## src/rtl/trip_thermal_supervisor.sv

```systemverilog
`default_nettype none
// +----------------------------------------------------------------------------+
// | Module   : trip_thermal_supervisor                                         |
// | Purpose  : Debounced CPU thermal shutdown with cooldown, plus trip         |
// |            sequencing that gates the drive command on computer power.      |
// | Revision : 1.0  initial release                                            |
// +----------------------------------------------------------------------------+
module trip_thermal_supervisor #(
    parameter int DEBOUNCE_CYC = 4,
    parameter int COOLDOWN_CYC = 16,
    parameter int EVT_W        = 8
) (
    input  logic             clk,
    input  logic             rst_n,
    input  logic             trip_start,
    input  logic             cpu_overheated,
    input  logic             arrived,
    input  logic             gas_tank_empty,
    output logic             shut_off_computer,
    output logic             keep_driving,
    output logic [1:0]       drive_state,
    output logic             trip_done,
    output logic [EVT_W-1:0] overheat_events
);

    localparam int c_cnt_max = (DEBOUNCE_CYC > COOLDOWN_CYC) ? DEBOUNCE_CYC : COOLDOWN_CYC;
    localparam int c_cnt_w   = $clog2(c_cnt_max + 1);

    localparam logic [c_cnt_w-1:0] c_deb_last  = c_cnt_w'(DEBOUNCE_CYC - 1);
    localparam logic [c_cnt_w-1:0] c_cool_last = c_cnt_w'(COOLDOWN_CYC - 1);
    localparam logic [c_cnt_w-1:0] c_cnt_one   = c_cnt_w'(1);

    typedef enum logic [1:0] {
        T_RUN      = 2'd0,
        T_SHUTDOWN = 2'd1,
        T_COOLDOWN = 2'd2
    } therm_t;

    typedef enum logic [1:0] {
        D_PARKED  = 2'd0,
        D_DRIVING = 2'd1,
        D_REFUEL  = 2'd2,
        D_ARRIVED = 2'd3
    } drive_t;

    therm_t             r_therm;
    therm_t             w_therm_nxt;
    logic [c_cnt_w-1:0] r_cnt;
    logic [c_cnt_w-1:0] w_cnt_nxt;
    logic               w_trip;

    drive_t             r_drive;
    drive_t             w_drive_nxt;

    logic               r_shut;
    logic               r_keep;
    logic [EVT_W-1:0]   r_evt;
    logic               w_shut_nxt;
    logic               w_keep_nxt;
    logic [EVT_W-1:0]   w_evt_nxt;

    // Thermal next state: the shared counter debounces in T_RUN and times the cooldown
    always_comb begin
        w_therm_nxt = r_therm;
        w_cnt_nxt   = r_cnt;
        w_trip      = 1'b0;
        case (r_therm)
            T_RUN: begin
                if (cpu_overheated) begin
                    if (r_cnt == c_deb_last) begin
                        w_therm_nxt = T_SHUTDOWN;
                        w_cnt_nxt   = '0;
                        w_trip      = 1'b1;
                    end else begin
                        w_cnt_nxt = r_cnt + 1'b1;
                    end
                end else begin
                    w_cnt_nxt = '0;
                end
            end
            T_SHUTDOWN: begin
                if (!cpu_overheated) begin
                    // A single-cycle cooldown completes on the first cool sample
                    if (COOLDOWN_CYC == 1) begin
                        w_therm_nxt = T_RUN;
                        w_cnt_nxt   = '0;
                    end else begin
                        w_therm_nxt = T_COOLDOWN;
                        w_cnt_nxt   = c_cnt_one;
                    end
                end
            end
            T_COOLDOWN: begin
                if (cpu_overheated) begin
                    w_therm_nxt = T_SHUTDOWN;
                    w_cnt_nxt   = '0;
                end else if (r_cnt == c_cool_last) begin
                    w_therm_nxt = T_RUN;
                    w_cnt_nxt   = '0;
                end else begin
                    w_cnt_nxt = r_cnt + 1'b1;
                end
            end
            default: begin
                w_therm_nxt = T_RUN;
                w_cnt_nxt   = '0;
            end
        endcase
    end

    // Drive next state; thermal shutdown never alters it, only gates keep_driving
    always_comb begin
        w_drive_nxt = r_drive;
        case (r_drive)
            D_PARKED: begin
                if (trip_start && !arrived)
                    w_drive_nxt = gas_tank_empty ? D_REFUEL : D_DRIVING;
            end
            D_DRIVING: begin
                if (arrived)
                    w_drive_nxt = D_ARRIVED;
                else if (gas_tank_empty)
                    w_drive_nxt = D_REFUEL;
            end
            D_REFUEL: begin
                if (arrived)
                    w_drive_nxt = D_ARRIVED;
                else if (!gas_tank_empty)
                    w_drive_nxt = D_DRIVING;
            end
            D_ARRIVED: w_drive_nxt = D_PARKED;
            default:   w_drive_nxt = D_PARKED;
        endcase
    end

    always_comb begin
        w_shut_nxt = (w_therm_nxt != T_RUN);
        w_keep_nxt = (w_drive_nxt == D_DRIVING) && !w_shut_nxt;
        w_evt_nxt  = r_evt;
        if (w_trip && (r_evt != {EVT_W{1'b1}}))
            w_evt_nxt = r_evt + 1'b1;
    end

    always_ff @(posedge clk or negedge rst_n) begin
        if (!rst_n) begin
            r_therm <= T_RUN;
            r_cnt   <= '0;
            r_drive <= D_PARKED;
            r_shut  <= 1'b0;
            r_keep  <= 1'b0;
            r_evt   <= '0;
        end else begin
            r_therm <= w_therm_nxt;
            r_cnt   <= w_cnt_nxt;
            r_drive <= w_drive_nxt;
            r_shut  <= w_shut_nxt;
            r_keep  <= w_keep_nxt;
            r_evt   <= w_evt_nxt;
        end
    end

    assign shut_off_computer = r_shut;
    assign keep_driving      = r_keep;
    assign drive_state       = r_drive;
    assign trip_done         = (r_drive == D_ARRIVED);
    assign overheat_events   = r_evt;

endmodule
`default_nettype wire

```

## config.mk

```make
export PLATFORM = asap7
export DESIGN_NAME = trip_thermal_supervisor
export DESIGN_NICKNAME = d
export VERILOG_FILES = /design/src/rtl/trip_thermal_supervisor.sv
export SDC_FILE = /design/constraint.sdc
export NUM_CORES = 1
export LEC_CHECK = 0
export BUFFER_PORTS_ARGS = -buffer_cell BUFx2_ASAP7_75t_R
export CAP_MARGIN = 20
export CELL_PAD_IN_SITES_DETAIL_PLACEMENT = 1
export CELL_PAD_IN_SITES_GLOBAL_PLACEMENT = 1
export CORE_AREA = 1.2 1.2 7.1 7.3
export CORNER = BC
export DETAILED_ROUTE_END_ITERATION = 7
export DIE_AREA = 0 0 8.3 8.5
export GPL_TIMING_DRIVEN = 0
export PLACE_DENSITY = 0.91
export SLEW_MARGIN = 20
export SYNTH_ARGS = -nofsm -noshare
export SYNTH_HDL_FRONTEND = slang
export SYNTH_SLANG_ARGS = --single-unit
```

## constraint.sdc

```tcl
# times in ps, capacitances in fF
create_clock -name clk -period 450 [get_ports clk]
set_input_delay 45 -clock clk [delete_from_list [all_inputs] [get_ports clk]]
set_output_delay 45 -clock clk [all_outputs]
set_load 2 [all_outputs]
```

==> impl_metrics.tcl, run 1 <==
set metrics [dict create \
    ys_warn_count 1 \
    max_freq_mhz 5570 \
    yosys_register_bits 19 \
    skew_ps 2.41 \
    clk_path_buf_depth 2 \
    htreeDepth 1 \
    ios 19 \
    clk_latency_ps 33 \
    vias 1101 \
    worstMarginPinSlew_ps 60.3 \
    nFillCells 262 \
    syn_to_final_growth_pct 23.4 \
    clock-sinks 19 \
    gr-usage-all-layers_pct 5.39 \
    hpwl_um 225 \
    fp.dieH_um 8.50 \
    yosysUniqueCellTypes 26 \
    finalSetupTns_ps 0 \
    cts_tree "done" \
    final_hold_viol_count 0 \
    coreArea_um2 34.6 \
    firstDrtPassIters 3 \
    ctsResizeCount 0 \
    wl_per_cell_um 1.45 \
    syn_area_um2 15.4 \
    syn_inst 114 \
    final_layout_size_suffix_gt1_share_pct 28.1 \
    critPathKind "reg2reg" \
    num_rows 22 \
    p_clk_share_pct 10.1 \
    grt_overflow 0 \
    die_x_um 8.30 \
    cp.required_ps 470 \
    fin_crit_ps 180 \
    placed_area_um2 18.7 \
    clk_pin_slew_ps 23 \
    cts_hold_buf 0 \
    routed_wl_um 285 \
    root_buffer "BUFx2" \
    utilization_pct 54.8 \
    cap_violations 0 \
    grt_max_degree 20 \
    rsz0062_at_grt "no" \
    leakagePower_nw 9.47 \
    portBuffers 17 \
    drc 0 \
    avgSynthCellArea_um2 0.135 \
    hold_class "in2async" \
    p_switching_uw 122 \
    ir_drop_v 0.00717 \
    n_antenna_cell 0 \
    combPwrFrac_pct 51.4 \
    grt_pass1_wl_um 489 \
    drt_iter0_drc 8 \
    ant_nets 0 \
    async_flop_share_pct 100 \
    intPower_uw 183 \
    cts_buffers 3 \
    fin_area_um2 19.0 \
    seq_area_frac_synth_pct 46.8 \
    place.gp.congestion 0.471 \
    cp.arrival_ps 200 \
    grt_pass1_vias 1110 \
    cp_max_fo 7 \
    ys.flop_type "DFFASRHQNx1" \
    p_sw_share_pct 40.0 \
    seq_power_share_pct 38.5 \
    via_per_inst 5.59 \
    setup_viol 0 \
    cts_setup_buffers 0 \
    crit_path_end_kind "flop" \
    die-area_um2 70.6 \
    start_util_pct 44.4 \
    relSlewSlack_pct 81.1 \
    outcome "finished, final reports clean" \
    nets 160 \
    worstSetupStartpointType "flop" \
    finalCritPeriodShare_pct 39.9 \
    p_per_area_mw_per_mm2 16100 \
    final_max_slew_viol_count 0 \
]
==> routing by layer <==
| layer | wire length, um | vias to the layer above | global-route usage (%) |
|---|---|---|---|
| M7 | 0 | - | 0 |
| M6 | 0 | 0 | 0 |
| M1 | - | 432 | - |
| M2 | 107 | 615 | 11.4 |
| M3 | 153 | 44 | 11.9 |
| M4 | 17 | 10 | 1.06 |
| M5 | 6 | 0 | 1.70 |
==> cell usage after synthesis, types with 3 or more instances <==
cell type,number,area [um2]
AND3x1,4,0.350
DFFASRHQNx1,19,7.20
AO21x1,10,0.875
OR4x1,4,0.408
INVx1,26,1.14
AO32x1,3,0.350
NOR2x1,9,0.787
AND2x2,6,0.525
OR3x1,5,0.437
AND4x1,3,0.306
OA21x2,5,0.510
==> cells in the final DEF (no fill, tap or decap), drive strengths merged, types with 2 or more instances in the layout <==
cell type	synthesis	layout
AO32	3	3
OA211	2	2
OR4	4	4
BUF	2	23
AO21	10	10
AND4	5	5
AND2	6	6
INV	26	26
XNOR2	4	4
TIEHI	1	19
DFFASRHQN	19	19
OR2	2	2
OR3	5	5
AND3	5	5
NOR2	9	9
OA21	5	5
==> logic make-up after synthesis <==
kind of cell	after synthesis	synth area share [%]
other	1	0.284
buffers and inverters	28	8.82
AND/OR/NAND/NOR	40	25.4
flip-flops	19	46.8
XOR/XNOR	4	4.36
AO/OA/AOI/OAI	22	14.3
==> final cells by class <==
class                           count  area [um2]  share of cell area (%)
Sequential cell                    19        7.20                    37.9
Multi-Input combinational cell     66        6.78                    35.7
Tap cell                           44        1.28                    6.76
Timing Repair Buffer               17        1.24                    6.53
Inverter                           26        1.14                    5.99
Tie cell                           19       0.831                    4.38
Clock buffer                        4       0.292                    1.54
Buffer                              2       0.219                    1.15
==> flip-flops by register name (all words and copies together), names as in the netlist <==
signal and flops:
shut_off_computer 1, r_therm 2, overheat_events 8, r_cnt 5, keep_driving 1, drive_state 2
==> worst max-delay path: stages, from the launching register on <==
cell	delay (ps)
DFFASRHQNx1	57
AND4x2	38
AND3x4	26
AND4x2	28
XNOR2x1	16
==> path summary, 6_finish.rpt <==
path	cells past startpoint	slack, ps	to	start
max in group asynchronous	1	421	r_cnt[4]$_DFFE_PN0P_	rst_n
hold reg to reg	1	46	overheat_events[7]$_DFFE_PN0P_	overheat_events[7]$_DFFE_PN0P_
min in group clk	2	25	r_cnt[4]$_DFFE_PN0P_	cpu_overheated
hold / removal	1	16	overheat_events[0]$_DFFE_PN0P_	rst_n
setup / recovery	4	270	overheat_events[2]$_DFFE_PN0P_	r_cnt[2]$_DFFE_PN0P_
setup reg to reg	4	270	overheat_events[2]$_DFFE_PN0P_	r_cnt[2]$_DFFE_PN0P_
==> stage by stage <==
step           power [mW]  hold slack (ps)  setup WS (ps)  std cells
6_report            0.305             16.3            270        197
4_1_cts             0.307             16.9            271        197
3_5_place_dp        0.277             45.6            275        193
3_3_place_gp        0.272             44.1            276        193
2_1_floorplan       0.242             28.1            279        132
5_1_grt             0.318             15.8            267        197
==> power by group through the flow <==
stage | sequential (mW) | clock (mW) | combinational (mW)
floorplan | 0.116 | 0 | 0.126
global placement | 0.118 | 0 | 0.154
detailed placement | 0.120 | 0 | 0.157
CTS | 0.118 | 0.0316 | 0.158
global route | 0.119 | 0.0331 | 0.166
finish | 0.117 | 0.0308 | 0.157
No activity file was read; power rests on OpenSTA's default activity.
==> run 2, diff against run 1 <==
Settings changed: ABC_AREA from default to 1, CORE_AREA 1.2 1.2 7.1 7.3 to 1.2 1.2 7.5 7.7, DIE_AREA 0 0 8.3 8.5 to 0 0 8.7 8.9, PLACE_DENSITY 0.91 to 0.89.
Clock period 450 ps to 169 ps, I/O delays scaled along.
==> run 2 against run 1 <==
  * Register-to-register slack got worse by 260 ps
  * Largest power group unchanged
  * Synthesized cell count grew 3.5%
  * Critical path type unchanged
  * Final area increased by 21%
==> impl_metrics.tcl, run 2 <==
set metrics [dict create \
    outcome "finished, final reports clean" \
    ios 19 \
    grt_overflow 0 \
    drt_iter0_drc 32 \
    gr-usage-all-layers_pct 6.00 \
    cp.arrival_ps 185 \
    htreeDepth 1 \
    fin_crit_ps 163 \
    cp_max_fo 6 \
    grt_pass1_vias 1219 \
    root_buffer "BUFx2" \
    p_per_area_mw_per_mm2 33200 \
    synth_area_leaders "DFFASRHQNx1, OAI21x1, XOR2x2" \
    seq_area_frac_synth_pct 41.0 \
    die-area_um2 77.4 \
    synthTopCellsByCount "DFFASRHQNx1, INVx1, OAI21x1" \
    largest_register_ffs 8 \
    leakagePower_nw 12.6 \
    ys.flop_type "DFFASRHQNx1" \
    routed_wl_um 395 \
    n_antenna_cell 0 \
    finalSetupTns_ps 0 \
    final_layout_size_suffix_gt1_share_pct 42.1 \
    portBuffers 18 \
    ys_warn_count 1 \
    cts_buffers 3 \
    grt_max_degree 17 \
    cts_tree "done" \
    critPathBufInv 2 \
    wl_per_cell_um 1.76 \
    placed_cells 200 \
    critPathSlowestCell "DFFASRHQNx1" \
    final_max_slew_viol_count 0 \
    coreArea_um2 38.6 \
    clock-sinks 19 \
    syn_area_um2 17.6 \
    fp.dieH_um 8.90 \
    setup_viol 0 \
    avgSynthCellArea_um2 0.149 \
    ant_nets 0 \
    relSlewSlack_pct 82.8 \
    crit_path_end_kind "flop" \
    finalCritPeriodShare_pct 96.3 \
    power_uw 763 \
    syn_inst 118 \
    layout_common_cells "BUFx2, INVx1, DFFASRHQNx1, TIEHIx1" \
    hold_class "in2reg" \
    firstDrtPassIters 2 \
    vias 1208 \
    final_cells 224 \
    drc 0 \
    place.gp.congestion 0.473 \
    worstSetupStartpointType "flop" \
    ir_drop_v 0.00829 \
    yosysUniqueCellTypes 27 \
    max_freq_mhz 6150 \
    cp.required_ps 191 \
    clk_latency_ps 34 \
    async_flop_share_pct 100 \
    start_util_pct 45.5 \
    grt_pass1_wl_um 579 \
    clk_path_buf_depth 2 \
    crit_top_cell "NOR2x2" \
    critPathTopFamily "flip-flops" \
    die_x_um 8.70 \
    clk_pin_slew_ps 25 \
    nFillCells 280 \
    critPathKind "reg2reg" \
    synth_area_leader_cell "DFFASRHQNx1" \
    slowest_delay_ps 58 \
    final_common_cell "BUFx2" \
    hpwl_um 268 \
    num_rows 23 \
    via_per_inst 5.39 \
    final_hold_viol_count 0 \
    cap_violations 0 \
    nets 185 \
    yosys_register_bits 19 \
    cp_cell_sequence "INVx3 > NAND3x2 > NOR2x2 > NOR2x2 > INVx4 > OAI21x1" \
    syn_to_final_growth_pct 31.0 \
    skew_ps 2.58 \
    yosys.area.top_type_share_pct 41.0 \
    worstMarginPinSlew_ps 55.1 \
]
==> run 2: final timing paths <==
path                            cells after the start                            from                        endpoint  slack (ps)
worst min-delay path                                3                  cpu_overheated            r_cnt[0]$_DFFE_PN0P_           5
worst max register to register                      6  overheat_events[4]$_DFFE_PN0P_  overheat_events[6]$_DFFE_PN0P_           6
worst min register to register                      1  overheat_events[7]$_DFFE_PN0P_  overheat_events[7]$_DFFE_PN0P_          41
worst max-delay path                                6  overheat_events[4]$_DFFE_PN0P_  overheat_events[6]$_DFFE_PN0P_           6
max in group asynchronous                           5                           rst_n  overheat_events[2]$_DFFE_PN0P_         115
min in group asynchronous                           4                           rst_n        drive_state[0]$_DFF_PN0_           7
==> run 2: metrics by stage <==
stage	hold slack, ps	utilization, %	instance area [um2]	worst slack (ps)
finish	4.77	59.6	23.0	6.34
global route	3.02	59.6	23.0	-0.0673
CTS	4.33	57.2	22.1	0.379
detailed placement	26.0	54.4	21.0	0.143
global placement	26.0	54.4	21.0	3.36
floorplan	-0.00350	-	18.3	10.8
==> run 2: metal layers <==
layer | global-route usage [%] | up-vias | routed length, um
M4 | 2.31 | 13 | 28
M7 | 0 | - | 0
M1 | - | 466 | -
M3 | 13.3 | 56 | 218
M2 | 10.8 | 673 | 132
M6 | 0 | 0 | 0
M5 | 2.69 | 0 | 15
==> run 2: kinds of logic after synthesis <==
family                 after synthesis  synth area share (%)
XOR/XNOR                             9                  8.31
AND/OR/NAND/NOR                     37                  25.5
other                                1                 0.249
AO/OA/AOI/OAI                       27                  17.7
flip-flops                          19                  41.0
buffers and inverters               25                  7.23
==> run 2: worst register-to-register path, stage by stage (launching register included) <==
cell,delay (ps)
DFFASRHQNx1,58
INVx3,13
NAND3x2,20
NOR2x2,18
NOR2x2,18
INVx4,11
OAI21x1,11
==> run 2: what timing repair did <==
item	CTS	global route
gates resized for setup	0	0
pin swaps	0	2
cloned	0	0
endpoints found under the setup margin	7	6
hold endpoints to repair	21	0
setup buffers	3	10
hold buffers	7	0
==> run 2: area by class of cell <==
class                           count  area, um2  share of cell area [%]
Multi-Input combinational cell     73       9.04                    39.3
Sequential cell                    19       7.20                    31.3
Timing Repair Buffer               38       3.02                    13.1
Tap cell                           46       1.34                    5.83
Inverter                           25       1.27                    5.52
Tie cell                           19      0.831                    3.61
Clock buffer                        4      0.292                    1.27
==> run 2: where the power goes <==
part           switching, mW  leakage, nW  internal (mW)  total, mW
Combinational          0.216         10.3          0.196      0.413
Clock                 0.0554        0.174         0.0317     0.0871
Sequential            0.0609         2.06          0.202      0.263
Total                  0.333         12.6          0.431      0.763
==> run 3, diff against run 2 <==
Settings changed: CORE_AREA 1.2 1.2 7.5 7.7 to 1 1 7.8 8, DIE_AREA 0 0 8.7 8.9 to 0 0 8.8 9, PLACE_DENSITY 0.89 to 0.8.
==> run 3 against run 2 <==
  * Sequential share of layout area down 0.18 points
  * Worst setup slack better by 2.1 ps
  * Total power down 0.56%
  * Sequential power about the same
  * First-iteration DRC count down 72%
  * Register-to-register slack better by 2 ps
  * Combinational power about the same
  * Global-route usage down 0.70 points
  * Maximum frequency up 1.3%
  * Utilization down 8.9 points
  * Wire length down 15%
  * Critical path depth up 1
==> impl_metrics.tcl, run 3 (synthesis gave the netlist of run 2 again) <==
set metrics [dict create \
    drt_iter0_drc 9 \
    leakagePower_nw 12.7 \
    nFillCells 325 \
    layout_common_cells "BUFx2, INVx1, DFFASRHQNx1, TIEHIx1, BUFx3" \
    worstSetupStartpointType "flop" \
    via_per_inst 5.20 \
    crit_path_end_kind "flop" \
    ant_nets 0 \
    grt_overflow 0 \
    r2r_slack_ps 8 \
    place.gp.congestion 0.506 \
    finalCritPeriodShare_pct 95.0 \
    clk_pin_slew_ps 24 \
    max_freq_mhz 6230 \
    htreeDepth 1 \
    nets 185 \
    routed_wl_um 334 \
    cts_buffers 3 \
    syn_to_final_growth_pct 31.7 \
    drc 0 \
    portBuffers 18 \
    ios 19 \
    cts_tree "done" \
    hold_ws_ps 4.21 \
    critPathKind "reg2reg" \
    start_util_pct 38.5 \
    hold_depth 3 \
    outcome "finished, final reports clean" \
    grt_pass1_wl_um 524 \
    final_hold_viol_count 0 \
    cap_violations 0 \
    rsz0062_at_grt "no" \
    vias 1185 \
    setup_viol 0 \
    cp.required_ps 192 \
    hpwl_um 235 \
    coreArea_um2 45.6 \
    ir_drop_v 0.00516 \
    clock-sinks 19 \
    firstDrtPassIters 2 \
    reg2reg_depth 7 \
    final_max_slew_viol_count 0 \
    fin_area_um2 23.1 \
    r2r-start "overheat_events[5]$_DFFE_PN0P_" \
    hold_class "in2reg" \
    die_x_um 8.80 \
    grt_max_degree 17 \
    final_cells 228 \
    die-area_um2 79.2 \
    power_uw 759 \
    final_layout_size_suffix_gt1_share_pct 42.1 \
    fin_crit_ps 161 \
    grt_pass1_vias 1156 \
    crit_end "overheat_events[2]$_DFFE_PN0P_" \
    p_per_area_mw_per_mm2 32800 \
    skew_ps 3.00 \
    ctsResizeCount 0 \
    startpoint "overheat_events[5]$_DFFE_PN0P_" \
    placed_cells 204 \
    placed_area_um2 21.1 \
    r2r_end "overheat_events[2]$_DFFE_PN0P_" \
    relSlewSlack_pct 83.5 \
    clk_path_buf_depth 2 \
    final_common_cell "BUFx2" \
    num_rows 25 \
    cp.arrival_ps 184 \
    cp_max_fo 6 \
    worstMarginPinSlew_ps 52.7 \
    n_antenna_cell 0 \
    fp.dieH_um 9 \
    gr-usage-all-layers_pct 5.30 \
    clk_latency_ps 34 \
    root_buffer "BUFx2" \
    wl_per_cell_um 1.46 \
    largest_register_ffs 8 \
]
## run 3: cell types whose count changed in the layout (fill, tap and decap cells not counted)
cell,previous run,this run
BUFx3,12,13
BUFx2,29,28
## run 3: layout make-up
type,instances,area [um2],area share (%)
Tie cell,19,0.831,3.59
Clock buffer,4,0.292,1.26
Sequential cell,19,7.20,31.1
Timing Repair Buffer,38,3.03,13.1
Inverter,25,1.27,5.49
Tap cell,50,1.46,6.31
Multi-Input combinational cell,73,9.04,39.1
## run 3: critical path: stages, from the launching register on
cell and delay [ps]:
DFFASRHQNx1 59, INVx4 14, AND3x1 21, INVx2 7, NOR2x2 14, BUFx3 17, OAI21x1 8, OAI21x1 7
## run 3: worst min-delay path by stage
stage	startpoint	end	slack, ps
floorplan	rst_n	drive_state[0]$_DFF_PN0_	-0.003
global placement	rst_n	r_cnt[4]$_DFFE_PN0P_	26
detailed placement	rst_n	r_cnt[4]$_DFFE_PN0P_	26
CTS	cpu_overheated	r_therm[1]$_DFF_PN0_	3
global route	cpu_overheated	r_cnt[0]$_DFFE_PN0P_	2
finish	cpu_overheated	r_therm[1]$_DFF_PN0_	4
## run 3: stage by stage
stage                     setup slack, ps  utilization [%]  setup TNS, ps
after detailed placement            -1.19             46.3          -4.11
final                                8.41             50.8              0
after global placement               1.38             46.3              0
after global routing                 1.80             50.8              0
after floorplan                      10.8                -              0
after CTS                            1.23             48.7              0
## run 3: power breakdown
part,total (mW),internal (mW),switching [mW]
clock,0.0847,0.0317,0.0530
sequential,0.260,0.202,0.0579
combinational,0.414,0.201,0.213
total,0.759,0.435,0.324
## run 3: metal layers
layer / track usage (%) / wire length, um / vias up
M3: 11.8 / 183 / 43
M5: 1.80 / 9 / 0
M7: 0 / 0 / -
M2: 10.2 / 117 / 664
M1: - / - / 466
M4: 1.82 / 24 / 12
M6: 0 / 0 / 0
## run 3: what timing repair did
action / CTS / global route
setup buffers: 4 / 10
pin swaps: 0 / 2
endpoints found under the hold margin: 21 / 0
setup endpoints to repair: 7 / 7
hold buffers: 6 / 0
